==> src/rtl/regs_wb_arbiter.sv <==
// Writeback arbiter that shares the register-file write port between requester A
// (ALU results) and requester B (I/O and load returns). Each requester has a
// one-entry holding slot. The older write goes first, and writes loaded on the
// same edge are ordered round-robin. Writes to %0 are dropped.
module regs_wb_arbiter #(
  parameter int n  = 8,
  parameter int CW = 8
) (
  input  logic          clk,
  input  logic          n_reset,
  input  logic          a_valid,
  output logic          a_ready,
  input  logic [4:0]    a_rd,
  input  logic [n-1:0]  a_data,
  input  logic          b_valid,
  output logic          b_ready,
  input  logic [4:0]    b_rd,
  input  logic [n-1:0]  b_data,
  output logic          w,
  output logic [4:0]    Rd,
  output logic [n-1:0]  w_data,
  output logic          busy,
  output logic [CW-1:0] conflicts
);

  typedef enum logic {SIDE_A = 1'b0, SIDE_B = 1'b1} side_e;

  // Slot storage
  logic          full_a_q, full_a_d, full_b_q, full_b_d;
  logic [4:0]    rd_a_q, rd_a_d, rd_b_q, rd_b_d;
  logic [n-1:0]  data_a_q, data_a_d, data_b_q, data_b_d;
  // Ordering state: older_q is meaningful only when tie_q is clear
  side_e         older_q, older_d, rr_q, rr_d;
  logic          tie_q, tie_d;
  // Output registers
  logic          w_q, w_d;
  logic [4:0]    rd_q, rd_d;
  logic [n-1:0]  wdata_q, wdata_d;
  logic [CW-1:0] conflicts_q, conflicts_d;

  logic grant_a, grant_b, both_full, load_a, load_b;
  logic [4:0]   sel_rd;
  logic [n-1:0] sel_data;

  assign both_full = full_a_q & full_b_q;

  // Grant selection from registered state only, so ready never depends on valid
  always_comb begin
    // NOTE: every signal assigned here gets a default first so no latch is inferred.
    grant_a = 1'b0;
    grant_b = 1'b0;
    rr_d    = rr_q;
    if (both_full) begin
      if (tie_q) begin
        grant_a = (rr_q == SIDE_A);
        grant_b = (rr_q == SIDE_B);
        rr_d    = (rr_q == SIDE_A) ? SIDE_B : SIDE_A;
      end else begin
        grant_a = (older_q == SIDE_A);
        grant_b = (older_q == SIDE_B);
      end
    end else begin
      grant_a = full_a_q;
      grant_b = full_b_q;
    end
  end

  // A granted slot drains on the coming edge, so it may refill on that same edge
  assign a_ready = ~full_a_q | grant_a;
  assign b_ready = ~full_b_q | grant_b;
  assign load_a  = a_valid & a_ready;
  assign load_b  = b_valid & b_ready;

  // Slot next state, age tracking and issue selection
  always_comb begin
    full_a_d = load_a | (full_a_q & ~grant_a);
    full_b_d = load_b | (full_b_q & ~grant_b);
    rd_a_d   = load_a ? a_rd   : rd_a_q;
    data_a_d = load_a ? a_data : data_a_q;
    rd_b_d   = load_b ? b_rd   : rd_b_q;
    data_b_d = load_b ? b_data : data_b_q;

    // A slot that stays full while the other one loads becomes the older one
    older_d = older_q;
    tie_d   = tie_q;
    if (load_a && load_b) begin
      tie_d = 1'b1;
    end else if (load_a && full_b_q && !grant_b) begin
      older_d = SIDE_B;
      tie_d   = 1'b0;
    end else if (load_b && full_a_q && !grant_a) begin
      older_d = SIDE_A;
      tie_d   = 1'b0;
    end

    sel_rd   = grant_a ? rd_a_q   : rd_b_q;
    sel_data = grant_a ? data_a_q : data_b_q;

    // A granted write to %0 empties its slot without pulsing w
    w_d     = (grant_a | grant_b) && (sel_rd != 5'd0);
    rd_d    = w_d ? sel_rd   : rd_q;
    wdata_d = w_d ? sel_data : wdata_q;

    conflicts_d = conflicts_q;
    if (both_full && (conflicts_q != {CW{1'b1}}))
      conflicts_d = conflicts_q + CW'(1);
  end

  // State registers; reset also clears an in-flight write immediately
  always_ff @(posedge clk or negedge n_reset) begin
    // NOTE: slot payloads are reset as well, so no X can reach w_data even though full gates them.
    if (!n_reset) begin
      full_a_q    <= 1'b0;
      full_b_q    <= 1'b0;
      rd_a_q      <= '0;
      rd_b_q      <= '0;
      data_a_q    <= '0;
      data_b_q    <= '0;
      older_q     <= SIDE_A;
      tie_q       <= 1'b0;
      rr_q        <= SIDE_A;
      w_q         <= 1'b0;
      rd_q        <= '0;
      wdata_q     <= '0;
      conflicts_q <= '0;
    end else begin
      // NOTE: non-blocking assignments so every register samples the pre-edge state.
      full_a_q    <= full_a_d;
      full_b_q    <= full_b_d;
      rd_a_q      <= rd_a_d;
      rd_b_q      <= rd_b_d;
      data_a_q    <= data_a_d;
      data_b_q    <= data_b_d;
      older_q     <= older_d;
      tie_q       <= tie_d;
      rr_q        <= rr_d;
      w_q         <= w_d;
      rd_q        <= rd_d;
      wdata_q     <= wdata_d;
      conflicts_q <= conflicts_d;
    end
  end

  assign w         = w_q;
  assign Rd        = rd_q;
  assign w_data    = wdata_q;
  assign conflicts = conflicts_q;
  assign busy      = full_a_q | full_b_q | w_q;

endmodule
==> config.mk <==
export PLATFORM = ihp-sg13g2
export DESIGN_NAME = regs_wb_arbiter
export DESIGN_NICKNAME = d
export VERILOG_FILES = /design/src/rtl/regs_wb_arbiter.sv
export SDC_FILE = /design/constraint.sdc
export NUM_CORES = 1
export LEC_CHECK = 0
export BUFFER_PORTS_ARGS = -buffer_cell sg13g2_buf_2
export CELL_PAD_IN_SITES_DETAIL_PLACEMENT = 2
export CELL_PAD_IN_SITES_GLOBAL_PLACEMENT = 2
export CORE_MARGIN = 24
export CORE_UTILIZATION = 25
export CTS_CLUSTER_SIZE = 8
export DETAILED_ROUTE_END_ITERATION = 10
export GPL_TIMING_DRIVEN = 0
export PLACE_DENSITY = 0.54
export RECOVER_POWER = 50
export SYNTH_ARGS = -nofsm -noshare
export SYNTH_HDL_FRONTEND = slang
export SYNTH_SLANG_ARGS = --single-unit
==> constraint.sdc <==
create_clock -name clk -period 1.7 [get_ports clk]
set_clock_uncertainty 0.2 [all_clocks]
set_input_delay 0.17 -clock clk [delete_from_list [all_inputs] [get_ports clk]]
set_output_delay 0.17 -clock clk [all_outputs]
set_load 0.01 [all_outputs]
After elaboration in Yosys (flattened, before gate mapping)
Index checks and enable logic that the tools add are counted. W data, S select, Z words.

Flip-flop bits (word level): 53. Input port bits: 30. Output and inout bits: 25. Word-level logic and storage cells: 59.

$add $sub $neg: 1. Equality and inequality tests: 1. Muxes and demuxes: 11. Bitwise gates (word level): 19. Reduce and logical (&&, ||, !) cells: 14.

Operators by type and width (count): $mux W1 (9); $add A8 B1 Y8 const B (1); $mux W8 (1); $ne A8 B8 Y1 const B (1); $logic_and A1 B1 Y1 (7); $not A1 Y1 (7); $or A1 B1 Y1 (7); $and A1 B1 Y1 (5); $mux W5 (1); $reduce_bool A5 Y1 (1); $reduce_and A2 Y1 (2); $reduce_bool A3 Y1 (1); $logic_not A1 Y1 (2); $reduce_bool A2 Y1 (1).

Longest topological paths before layout
Gate-level depths: netlist (run 1).

Word-level depth: 9. Depth in mapped cells: 6. Mapped depth without buffers: 5.

Least setup slack after synthesis (run 1)
OpenSTA, ideal clock, no wires.

Path kind: reg-to-reg. Start: reg tie_q. End: reg rd_q[2], in the netlist Rd[2]. Library setup time: 0.122 ns. Arrival: 1.007 ns. Required time: 1.378 ns. Setup slack: 0.371 ns. Cell stages (with the launch flop): 6. Buffers on the path: 1. Period minus slack after synthesis: 1.329 ns. Cells stage by stage: dfrbpq_1 mux2_2 a21oi_2 buf_2 mux2_1 mux2_1.

Cells in the longest elaborated chain, start to end: 5. Elaborated cells on any way between the ends: 8. Those cells by class: mux (5); bitwise (1); reduce/logical (2).

Ends and longest elaborated chain: from (decl) (RTL line 34) `logic tie_q, tie_d;`; from (signal assigned) (RTL line 135) `tie_q <= tie_d;`; $mux W1 (RTL line 54) `if (tie_q) begin`; $mux W1 (RTL line 53) `if (both_full) begin`; $mux W5 (RTL line 96) `sel_rd = grant_a ? rd_a_q : rd_b_q;`; $reduce_bool A5 Y1 (RTL line 100) `w_d = (grant_a | grant_b) && (sel_rd != 5'd0);`; $logic_and A1 B1 Y1 (RTL line 100); to (signal assigned) (RTL line 138) `rd_q <= rd_d;`; to (decl) (RTL line 37) `logic [4:0] rd_q, rd_d;`.

Parallel ways exist; a longest one is shown, timed or not. A chain may end at the register's enable or synchronous reset.

Final worst setup path (run 1)
Start: reg tie_q. End: reg data_a_q[5].

Cells in the longest elaborated chain, start to end: 4.

Ends and longest elaborated chain: $mux W1 (RTL line 54); $mux W1 (RTL line 53); $or A1 B1 Y1 (RTL line 69) `assign a_ready = ~full_a_q | grant_a;`; $and A1 B1 Y1 (RTL line 71) `assign load_a = a_valid & a_ready;`; to (signal assigned) (RTL line 132) `data_a_q <= data_a_d;`; to (decl) (RTL line 31) `logic [n-1:0] data_a_q, data_a_d, data_b_q, data_b_d;`.

Every way passes these cells.

==> reports/qor.log, run 1 <==
qor: yosys.ys_seq_elements 53
qor: yosys.post_synth_inst_count 171
qor: placement.placed_cells_incl_taps 238
qor: yosys.netlist-cell-type-count 25
qor: drt.routedWlPerCell 32.05 um
qor: placement.finalWeightedCongestion 0.5239
qor: drt.num_vias 1609
qor: yosys.synthXorXnorAreaFrac 1.734%
qor: global_routing.metal4_usage 0%
qor: global_routing.grt_util_metal3 6.707%
qor: placement.placement.cell_area 4770 um^2
qor: layout.finalNetCount 310
qor: die.fp-row-count 33
qor: cts.cts.reportedPaths.clkPinSlew 0.05 ns
qor: sta.slew_violations 0
qor: power.power.density_cell_area 772.2 nW/um^2
qor: global_routing.grt_antenna_before_repair 0
qor: setup_path.ff2ff_setup_slack 0.14 ns
qor: yosys.post-synth-top-area-cell sg13g2_dfrbpq_1
qor: status.status finished clean
qor: yosys.area_fraction_in_and_or_nand_and_nor_cells_after_synthesis 7.759%
qor: sta.final-hold-violation-count 0
qor: drt.dr_pass1_iterations 4
qor: global_routing.first_global_vias 1884
qor: yosys.fraction_of_the_mapped_netlist_area_in_compound_gates 3.510%
qor: yosys.postSynthAreaPerCell 24.48 um^2
qor: sta.drv_fanout 0
qor: cts.clock_tree.htree_level_count 3
qor: die.dieWidth 177.4 um
qor: sta.final.min_clock_period 1.558 ns
qor: cts.cts.sink_count 53
qor: setup_path.startpoint_type flop
qor: job.maxCapViolCount 0
qor: yosys.main_area_contributors_after_synthesis sg13g2_dfrbpq_1, sg13g2_mux2_1, sg13g2_nand2_1
qor: yosys.synth_seq_area_share 62.03%
qor: setup_path.crit_type flop to flop
qor: setup_path.end_kind flop
qor: placement.post-place-ws -0.008256 ns
qor: yosys.synth_warnings 1
qor: sta.worst-slew-pin-transition 0.2496 ns
qor: die.floorplan.die_area 31470 um^2
qor: yosys.nets_in_the_synthesized_netlist 201
qor: drt.postRouteAntennaNets 0
qor: sta.fin_hold_ws 0.09851 ns
qor: drt.postRouteWirelength 9.007 mm
qor: sta.max_freq 641.8 MHz
qor: power.p_leak 702.3 nW
qor: global_routing.grt_max_degree 9
qor: yosys.mappedNetlistArea 4186 um^2
qor: layout.fin_cells 281
qor: setup_path.worst-endpoint-arrival 1.48 ns
qor: die.floorplan.tapcells 0
qor: layout.insertedDiodeCount 0
qor: drt.route.detailed.drc 0
qor: placement.port_buffers 54
qor: yosys.mux_cell_area_share_after_synthesis 22.63%
qor: sta.setup-violations-final 0
qor: global_routing.grt_use_total 4.081%
qor: yosys.synth_largest_type_area_fraction 62.03%
qor: die.io_pins 55
qor: yosys.combinational_family_with_the_most_area_after_synthesis multiplexers
qor: cts.tritoncts built
qor: layout.layout-drive-gt1-share 18.86%
qor: setup_path.crit_path_max_fanout 8
qor: drt.average_vias_per_placed_instance 5.726
qor: hold_path.min_delay_path_depth 1
qor: sta.postLayoutSetupSlackWorst 0.1419 ns
qor: setup_path.worstRegToRegCells 7
qor: cts.cts_max_path_buffers 2
qor: placement.dpl.hpwl 6.947 mm
qor: layout.design_area 5363 um^2
qor: global_routing.grt_most_used_layer Metal2
qor: cts.insertion_delay 0.24 ns
qor: drt.dr.first_iter.drc_count 68
qor: layout.flow.area_growth_from_synthesis 28.13%
qor: sta.rsz0062_at_grt no
qor: die.fp.coreArea 16110 um^2
qor: global_routing.grt_first_pass_wirelength 13.85 mm
qor: cts.cell_at_the_root_of_the_clock_tree sg13g2_buf_4
qor: yosys.synth_top_flop_cell sg13g2_dfrbpq_1
qor: cts.cts_buffers 9
qor: setup_path.worstPathRequired 1.62 ns
qor: die.y_dimension_of_the_die 177.4 um
qor: hold_path.min_path_type flop to flop
qor: layout.finalCoreUtilization 33.30%
qor: sta.slew_headroom 90.05%
qor: global_routing.grt_overflow_total 0
qor: power.ir_worst_vdd 0.004843 V
qor: die.floorplan.initialDensity 25.99%
qor: global_routing.use_metal2 9.968%
qor: sta.post_route_clock_period_utilization 91.65%
final cells by class:
type	count	area (um^2)
clock buffer	9	130.6
clock inverter	3	16.33
buffer	5	65.32
multi-input combinational	107	1491
inverter	6	32.66
sequential	53	2596
fill	1066	10740
timing repair buffer	98	1031
layer usage:
layer	up-vias	wire length [um]
Metal1	868	-
Metal2	736	4797
Metal3	5	4188
Metal4	0	21
Metal5	-	0
report_power, final:
group	switching (mW)	internal, mW
registers	0.205	2.32
clock network	0.275	0.201
logic	0.469	0.673
cell usage after synthesis, types with 2 or more instances:
cell and instances:
sg13g2_dfrbpq_1 53, sg13g2_mux2_1 50, sg13g2_nand2_1 8, sg13g2_a21oi_1 6, sg13g2_inv_1 6, sg13g2_o21ai_1 6
sg13g2_nand2b_1 5, sg13g2_nor2_1 4, sg13g2_or2_1 4, sg13g2_xnor2_1 4, sg13g2_buf_2 3, sg13g2_nand4_1 3
sg13g2_and2_1 2, sg13g2_and3_1 2, sg13g2_mux2_2 2, sg13g2_nor2b_1 2, sg13g2_nor3_1 2, sg13g2_or4_1 2
timing repair:
action / 4_1_cts / 5_1_grt
gates resized for setup: 3 / 1
pin swaps: 0 / 1
hold endpoints to repair: 30 / 0
setup buffers: 0 / 3
setup endpoints to repair: 16 / 15
hold buffers: 28 / 0
through the flow:
stage	power, mW	TNS, ns
floorplan	3.254	0
global placement	3.674	0
detailed placement	3.716	-0.02202
CTS	4.243	0
global route	4.394	0
finish	4.141	0
worst max-delay path: stages (launching register included):
cell,delay (ns)
sg13g2_dfrbpq_1,0.25
sg13g2_mux2_2,0.23
sg13g2_nand2_1,0.08
sg13g2_and2_1,0.10
sg13g2_buf_2,0.10
sg13g2_buf_4,0.11
sg13g2_buf_2,0.17
sg13g2_mux2_1,0.20
final timing paths:
path,from,endpoint
setup / recovery,tie_q$_DFFE_PN0P_,data_a_q[5]$_DFFE_PN0P_
hold / removal,conflicts[3]$_DFFE_PN0P_,conflicts[3]$_DFFE_PN0P_
setup reg to reg,tie_q$_DFFE_PN0P_,data_a_q[5]$_DFFE_PN0P_
hold reg to reg,conflicts[3]$_DFFE_PN0P_,conflicts[3]$_DFFE_PN0P_
max in group asynchronous,n_reset,data_b_q[6]$_DFFE_PN0P_
min in group asynchronous,n_reset,rd_b_q[0]$_DFFE_PN0P_
logic make-up after synthesis:
kind of cell | Yosys count
DFF | 53
and+or+nand+nor | 35
xor gates and xnor gates | 5
AOI/OAI and AO/OA | 15
muxes | 52
buffers and inverters | 11
cell usage in the layout, fill, tap and decap left out, types with 3 or more instances in the layout:
cell and count:
sg13g2_dfrbpq_1 53, sg13g2_mux2_1 50, sg13g2_buf_2 39, sg13g2_buf_1 34, sg13g2_dlygate4sd3_1 28, sg13g2_buf_4 10
sg13g2_inv_1 9, sg13g2_nand2_1 8, sg13g2_o21ai_1 6, sg13g2_a21oi_1 6, sg13g2_nand2b_1 5, sg13g2_or2_1 4
sg13g2_nor2_1 4, sg13g2_xnor2_1 4, sg13g2_nand4_1 3
flip-flops by register name, indices dropped and copies added, names as in the netlist:
register / flops
rr_q: 1
conflicts: 8
rd_b_q: 5
Rd: 5
w_data: 8
older_q: 1
tie_q: 1
full_b_q: 1
w: 1
data_a_q: 8
rd_a_q: 5
full_a_q: 1
data_b_q: 8
(Power assumes the default switching activity.)
==> run 2: changes to the inputs <==
Clock period 1.7 ns to 1.6 ns, I/O delays scaled along.
==> run 2 against run 1 <==
Against the previous run: worst setup slack worse by 0.024 ns; fmax is 5.1% higher; register-to-register slack got worse by 0.02 ns; sequential cell count did not move; combinational power grew 7%; die area unchanged; non-clock buffer count shrank 1; power up 6.5%; sequential power is 6% higher; first-iteration DRC count down 16%; utilization increased by 0.068 points; sequential share of layout area decreased by 0.064 points; critical path type unchanged; largest power group unchanged.
==> reports/qor.log, run 2 (synthesized netlist as in run 1, its figures left out) <==
qor: sta.fin_hold_ws 0.09851 ns [-0.000008100 ns]
qor: placement.post-place-ws -0.1083 ns [-0.1000 ns]
qor: layout.finalNetCount 309 [-0.32%]
qor: setup_path.end_kind flop
qor: sta.worst-slew-pin-transition 0.2542 ns [+0.004656 ns]
qor: hold_path.min_delay_path_depth 1 [unchanged]
qor: drt.num_vias 1611 [+0.12%]
qor: sta.slew_violations 0 [unchanged]
qor: setup_path.crit_slowest_cell sg13g2_dfrbpq_2
qor: die.floorplan.die_area 31470 um^2 [unchanged]
qor: cts.cell_at_the_root_of_the_clock_tree sg13g2_buf_4
qor: sta.drv_fanout 0 [unchanged]
qor: drt.dr.first_iter.drc_count 57 [-16%]
qor: setup_path.regToRegStartpoint tie_q$_DFFE_PN0P_
qor: die.y_dimension_of_the_die 177.4 um [unchanged]
qor: layout.flow.area_growth_from_synthesis 28.39%
qor: setup_path.critical-path-top-cell-by-count sg13g2_mux2_2
qor: layout.design_area 5374 um^2 [+0.20%]
qor: global_routing.grt_first_pass_wirelength 13.87 mm [+0.11%]
qor: sta.post_route_clock_period_utilization 92.64% [+0.99 points]
qor: global_routing.grt_overflow_total 0 [unchanged]
qor: die.io_pins 55 [unchanged]
qor: power.ir_worst_vdd 0.005701 V [+18%]
qor: layout.layout_commonest_cell sg13g2_dfrbpq_1
qor: sta.setup-violations-final 0 [unchanged]
qor: setup_path.worst-endpoint-arrival 1.40 ns [-0.08 ns]
qor: power.power.density_cell_area 821.0 nW/um^2 [+6.3%]
qor: sta.postLayoutSetupSlackWorst 0.1177 ns [-0.02421 ns]
qor: cts.cts_max_path_buffers 2 [unchanged]
qor: cts.insertion_delay 0.24 ns [about the same]
qor: drt.dr_pass1_iterations 4 [unchanged]
qor: drt.route.detailed.drc 0 [unchanged]
qor: setup_path.critical_path_depth 6 [-1]
qor: cts.clock_tree.htree_level_count 3 [unchanged]
qor: drt.postRouteWirelength 9.004 mm [about the same]
qor: power.fin_total_pwr 4.412 mW [+6.5%]
qor: die.floorplan.initialDensity 25.99% [unchanged]
qor: setup_path.worstPathRequired 1.52 ns [-0.10 ns]
qor: sta.slew_headroom 89.86% [-0.19 points]
qor: placement.finalWeightedCongestion 0.5239 [unchanged]
qor: setup_path.worstRegToRegCells 6 [-1]
qor: cts.cts.sink_count 53 [unchanged]
qor: status.status finished clean
qor: drt.average_vias_per_placed_instance 5.754 [+0.48%]
qor: placement.port_buffers 54 [unchanged]
qor: setup_path.crit_type flop to flop
qor: setup_path.critical_path_buf_inv_count 2 [-1]
qor: setup_path.regToRegEndpoint Rd[2]$_DFFE_PN0P_
qor: sta.final-hold-violation-count 0 [unchanged]
qor: cts.cts_buffers 9 [unchanged]
qor: setup_path.path_delay_family multiplexers
qor: setup_path.startpoint_type flop
qor: layout.insertedDiodeCount 0 [unchanged]
qor: power.p_leak 701.9 nW [about the same]
qor: sta.rsz0062_at_grt no
qor: die.dieWidth 177.4 um [unchanged]
qor: job.maxCapViolCount 0 [unchanged]
qor: sta.final.min_clock_period 1.482 ns [-0.07579 ns]
qor: cts.tritoncts built
qor: sta.max_freq 674.6 MHz [+5.1%]
qor: global_routing.first_global_vias 1889 [+0.27%]
qor: drt.postRouteAntennaNets 0 [unchanged]
qor: die.floorplan.tapcells 0 [unchanged]
qor: layout.commonest_cells_after_routing_fill_and_taps_aside sg13g2_dfrbpq_1, sg13g2_mux2_1, sg13g2_buf_2
qor: global_routing.grt_use_total 4.081% [unchanged]
qor: global_routing.grt_max_degree 9 [unchanged]
qor: die.fp.coreArea 16110 um^2 [unchanged]
qor: placement.dpl.hpwl 6.947 mm [unchanged]
qor: global_routing.grt_antenna_before_repair 0 [unchanged]
qor: setup_path.path_cells mux2_2 -> a21oi_2 -> mux2_2 -> buf_8 -> buf_2 -> mux2_1
qor: cts.cts.reportedPaths.clkPinSlew 0.05 ns [about the same]
qor: die.fp-row-count 33 [unchanged]
qor: setup_path.critPathLaunch tie_q$_DFFE_PN0P_
qor: setup_path.ff2ff_setup_slack 0.12 ns [-0.02 ns]
qor: placement.placement.cell_area 4770 um^2 [unchanged]
qor: layout.layout-drive-gt1-share 19.29% [+0.42 points]
qor: setup_path.max_stage_delay 0.22 ns [-0.03 ns]
qor: hold_path.min_path_type flop to flop
qor: setup_path.crit_path_max_fanout 8 [unchanged]
qor: drt.routedWlPerCell 32.16 um [+0.32%]
qor: setup_path.worstSetupEndpoint Rd[2]$_DFFE_PN0P_
## run 2: layer usage
metal	vias to the layer above	wire, um	GRT usage (%)
Metal2	740	4795	9.954
Metal4	0	18	0
Metal5	-	0	0
Metal3	3	4191	6.718
Metal1	868	-	-
## run 2: area by class of cell
type | count | area [um^2]
plain buffers | 5 | 65.32
clock buffers | 9 | 130.6
clock inverters | 3 | 16.33
fillers | 1066 | 10730
inverters | 6 | 32.66
multi-input cells | 107 | 1491
flip-flops and latches | 53 | 2598
repair buffers | 97 | 1040
## run 2: worst min path at each step
stage                             start                  endpoint
2_1_floorplan                   n_reset         Rd[0]$_DFFE_PN0P_
3_3_place_gp   conflicts[3]$_DFFE_PN0P_  conflicts[3]$_DFFE_PN0P_
3_5_place_dp   conflicts[3]$_DFFE_PN0P_  conflicts[3]$_DFFE_PN0P_
4_1_cts        conflicts[3]$_DFFE_PN0P_  conflicts[3]$_DFFE_PN0P_
5_1_grt        conflicts[3]$_DFFE_PN0P_  conflicts[3]$_DFFE_PN0P_
6_report       conflicts[3]$_DFFE_PN0P_  conflicts[3]$_DFFE_PN0P_
## run 2: repair_timing
action                                  CTS  global route
setup buffers                             1             1
hold buffers                             28             0
gates cloned                              0             0
endpoints found under the setup margin   26            21
gates resized for setup                   5             3
hold endpoints to repair                 30             0
pin swaps                                 1             0
## run 2: stage by stage
stage | util, % | setup TNS [ns] | cells
floorplan | - | 0 | 171
global placement | 29.03 | 0 | 225
global route | 33.37 | 0 | 280
CTS | 33.49 | 0 | 279
finish | 33.37 | 0 | 280
detailed placement | 29.62 | -2.209 | 238
## run 2: where the power goes
group          switching, mW  internal [mW]
logic                  0.499          0.723
registers              0.217           2.46
clock network          0.294          0.214
==> run 3: changes to the inputs <==
Settings changed: ABC_AREA from default to 1, CELL_PAD_IN_SITES_DETAIL_PLACEMENT 2 to 0, PLACE_DENSITY 0.54 to 0.57.
==> run 3 against run 2 <==
Against the previous run: power rose by 8.2%; global-route usage rose by 0.19 points; final cell count rose by 36%; first-iteration DRC count fell by 8.8%; synthesized cell count rose by 44%; clock power barely moved; area after synthesis rose by 3.9%; largest cell class unchanged.
==> reports/qor.log, run 3 <==
qor: sta.worst-slew-pin-transition 0.2464 ns [-0.007840 ns]
qor: setup_path.worstPathRequired 1.52 ns [about the same]
qor: yosys.nets_in_the_synthesized_netlist 276 [+37%]
qor: yosys.netlist-cell-type-count 21 [-16%]
qor: layout.insertedDiodeCount 0 [unchanged]
qor: yosys.synth_top_flop_cell sg13g2_dfrbpq_1
qor: sta.max_freq 650.5 MHz [-3.6%]
qor: setup_path.worst-endpoint-arrival 1.46 ns [+0.06 ns]
qor: drt.dr.first_iter.drc_count 52 [-8.8%]
qor: yosys.mappedNetlistArea 4351 um^2 [+3.9%]
qor: die.fp-row-count 34 [+3.0%]
qor: layout.finalNetCount 409 [+32%]
qor: sta.final.min_clock_period 1.537 ns [+0.05505 ns]
qor: sta.setup-violations-final 0 [unchanged]
qor: placement.finalWeightedCongestion 0.4598 [-12%]
qor: sta.drv_fanout 0 [unchanged]
qor: setup_path.worstRegToRegCells 16 [+10]
qor: sta.final-hold-violation-count 0 [unchanged]
qor: cts.cts_max_path_buffers 2 [unchanged]
qor: die.floorplan.initialDensity 25.74% [-0.25 points]
qor: hold_path.hold_path_startpoint rr_q$_DFFE_PN0P_
qor: yosys.netlist_top_cells_count sg13g2_dfrbpq_1, sg13g2_nand2_1, sg13g2_inv_1, sg13g2_nand2_2, sg13g2_nor2_1
qor: cts.cts_buffers 9 [unchanged]
qor: drt.routedWlPerCell 25.68 um [-20%]
qor: cts.cts.sink_count 53 [unchanged]
qor: setup_path.crit_path_max_fanout 4 [-4]
qor: setup_path.critPathLaunch tie_q$_DFFE_PN0P_
qor: layout.layout-drive-gt1-share 29.47% [+10 points]
qor: setup_path.crit_type flop to flop
qor: cts.cell_at_the_root_of_the_clock_tree sg13g2_buf_4
qor: drt.postRouteAntennaNets 0 [unchanged]
qor: drt.average_vias_per_placed_instance 5.039 [-12%]
qor: sta.slew_violations 0 [unchanged]
qor: drt.route.detailed.drc 0 [unchanged]
qor: yosys.synth_largest_type_area_fraction 59.67% [-2.4 points]
qor: global_routing.grt_overflow_total 0 [unchanged]
qor: drt.postRouteWirelength 9.758 mm [+8.4%]
qor: drt.dr_pass1_iterations 4 [unchanged]
qor: layout.flow.area_growth_from_synthesis 37.32%
qor: yosys.synth_warnings 1 [unchanged]
qor: drt.num_vias 1915 [+19%]
qor: power.power.density_cell_area 799.2 nW/um^2 [-2.7%]
qor: global_routing.grt_first_pass_wirelength 14.82 mm [+6.9%]
qor: hold_path.min_delay_path_depth 1 [unchanged]
qor: layout.commonest_cells_after_routing_fill_and_taps_aside sg13g2_buf_2, sg13g2_dfrbpq_1, sg13g2_buf_1
qor: power.ir_worst_vdd 0.01158 V [+100%]
qor: die.io_pins 55 [unchanged]
qor: yosys.post-synth-top-area-cell sg13g2_dfrbpq_1
qor: global_routing.grt_antenna_before_repair 0 [unchanged]
qor: global_routing.grt_max_degree 9 [unchanged]
qor: drt.wl_metal3 4.301 mm [+2.6%]
qor: yosys.postSynthAreaPerCell 17.69 um^2 [-28%]
qor: sta.fin_hold_ws 0.08191 ns [-0.01659 ns]
qor: cts.cts.reportedPaths.clkPinSlew 0.05 ns [about the same]
qor: die.floorplan.die_area 32370 um^2 [+2.9%]
qor: layout.finalCoreUtilization 35.35% [+2.0 points]
qor: hold_path.min_path_type flop to flop
qor: placement.port_buffers 54 [unchanged]
qor: sta.slew_headroom 90.17% [+0.31 points]
qor: global_routing.grt_use_total 4.275% [+0.19 points]
qor: cts.insertion_delay 0.23 ns [about the same]
qor: sta.post_route_clock_period_utilization 96.08% [+3.4 points]
qor: layout.layout_commonest_cell sg13g2_buf_2
qor: drt.routed_metal2_length 5.456 mm [+14%]
qor: status.status finished clean
qor: yosys.synth_seq_area_share 59.67% [-2.4 points]
qor: placement.dpl.hpwl 7.663 mm [+10%]
qor: cts.tritoncts built
qor: die.y_dimension_of_the_die 179.9 um [+1.4%]
qor: yosys.main_area_contributors_after_synthesis sg13g2_dfrbpq_1, sg13g2_nand2_2, sg13g2_nand2_1
qor: setup_path.startpoint_type flop
qor: setup_path.end_kind flop
qor: yosys.ys_seq_elements 53 [unchanged]
qor: job.maxCapViolCount 0 [unchanged]
qor: power.p_leak 719.9 nW [+2.6%]
qor: drt.wl_metal4 0 um [-100%]
qor: global_routing.first_global_vias 2164 [+15%]
qor: setup_path.regToRegStartpoint tie_q$_DFFE_PN0P_
qor: die.floorplan.tapcells 0 [unchanged]
qor: yosys.post_synth_inst_count 246 [+44%]
qor: yosys.yosysMostFrequentCell sg13g2_dfrbpq_1
qor: cts.clock_tree.htree_level_count 3 [unchanged]
qor: die.dieWidth 179.9 um [+1.4%]
qor: die.fp.coreArea 16900 um^2 [+4.9%]
qor: drt.top_layer Metal3
==> run 3: changes by cell type after synthesis, sizes merged, moves of 3 or more <==
| cell | change |
|---|---|
| nand2 | +51 |
| nor2 | +17 |
| mux2 | -40 |
| nand3 | +18 |
| nand4 | -3 |
| a21oi | +12 |
| inv | +23 |
| or2 | -3 |
| nand2b | -3 |
| o21ai | +8 |
| buf | +3 |
==> run 3: cell type report <==
cell class,count,area [um^2]
Buffer,8,108.9
Clock buffer,9,130.6
Clock inverter,3,16.33
Fill cell,1116,10930
Inverter,29,165.1
Multi-Input combinational cell,156,1531
Sequential cell,53,2602
Timing Repair Buffer,122,1421
==> run 3: timing repair <==
item                                   CTS  global route
setup endpoints to repair               33            33
pin swaps                                2             7
endpoints found under the hold margin   29             0
hold buffers                            30             0
setup buffers                            4            15
gates resized for setup                 18            19
==> run 3: stage by stage <==
step           cell area, um^2  cells  setup TNS [ns]  setup WS, ns  power (mW)
2_1_floorplan             4351    246               0        0.1905       3.478
3_3_place_gp              4841    300         -0.8969      -0.06678       3.984
3_5_place_dp              4979    319          -5.901       -0.3069       4.033
5_1_grt                   5975    380         -0.1017      -0.02830       5.101
4_1_cts                   5719    365               0      0.006980       4.686
6_report                  5975    380               0       0.06264       4.775
==> run 3: final timing paths <==
kind                       slack, ns                       to
setup / recovery                0.06    w_data[5]$_DFFE_PN0P_
hold / removal                  0.08         rr_q$_DFFE_PN0P_
setup reg to reg                0.06    w_data[5]$_DFFE_PN0P_
hold reg to reg                 0.08         rr_q$_DFFE_PN0P_
max in group asynchronous       0.83  data_b_q[0]$_DFFE_PN0P_
min in group asynchronous       0.23    rd_a_q[0]$_DFFE_PN0P_
==> run 3: critical path, cell delays in order (launching register included) <==
cell	delay, ns
sg13g2_dfrbpq_2	0.21
sg13g2_inv_4	0.03
sg13g2_nand2_2	0.03
sg13g2_nand2_2	0.06
sg13g2_nand2_2	0.05
sg13g2_nand2_2	0.08
sg13g2_buf_8	0.10
sg13g2_buf_16	0.07
sg13g2_nand2_1	0.03
sg13g2_o21ai_1	0.07
sg13g2_nor2_1	0.10
sg13g2_nand2_2	0.11
sg13g2_nand2_2	0.06
sg13g2_buf_8	0.08
sg13g2_buf_1	0.07
sg13g2_nand2_2	0.05
sg13g2_nand2_2	0.03
==> run 3: kinds of logic after synthesis <==
group / Yosys count / synth area share [%]
AO/OA/AOI/OAI: 34 / 7.173
AND/OR/NAND/NOR: 106 / 21.02
XOR/XNOR: 4 / 1.334
multiplexers: 12 / 5.004
buffers and inverters: 37 / 5.796
flip-flops: 53 / 59.67
==> run 3: routing by layer <==
metal	vias up	track usage, %
Metal1	1096	-
Metal2	819	10.54
Metal5	-	0
Metal3	0	6.956
Metal4	0	0
==> run 3: where the power goes <==
group,total (mW),switching (mW),internal (mW)
clock,0.507,0.293,0.213
combinational,1.60,0.789,0.812
sequential,2.67,0.177,2.49
total,4.78,1.26,3.52
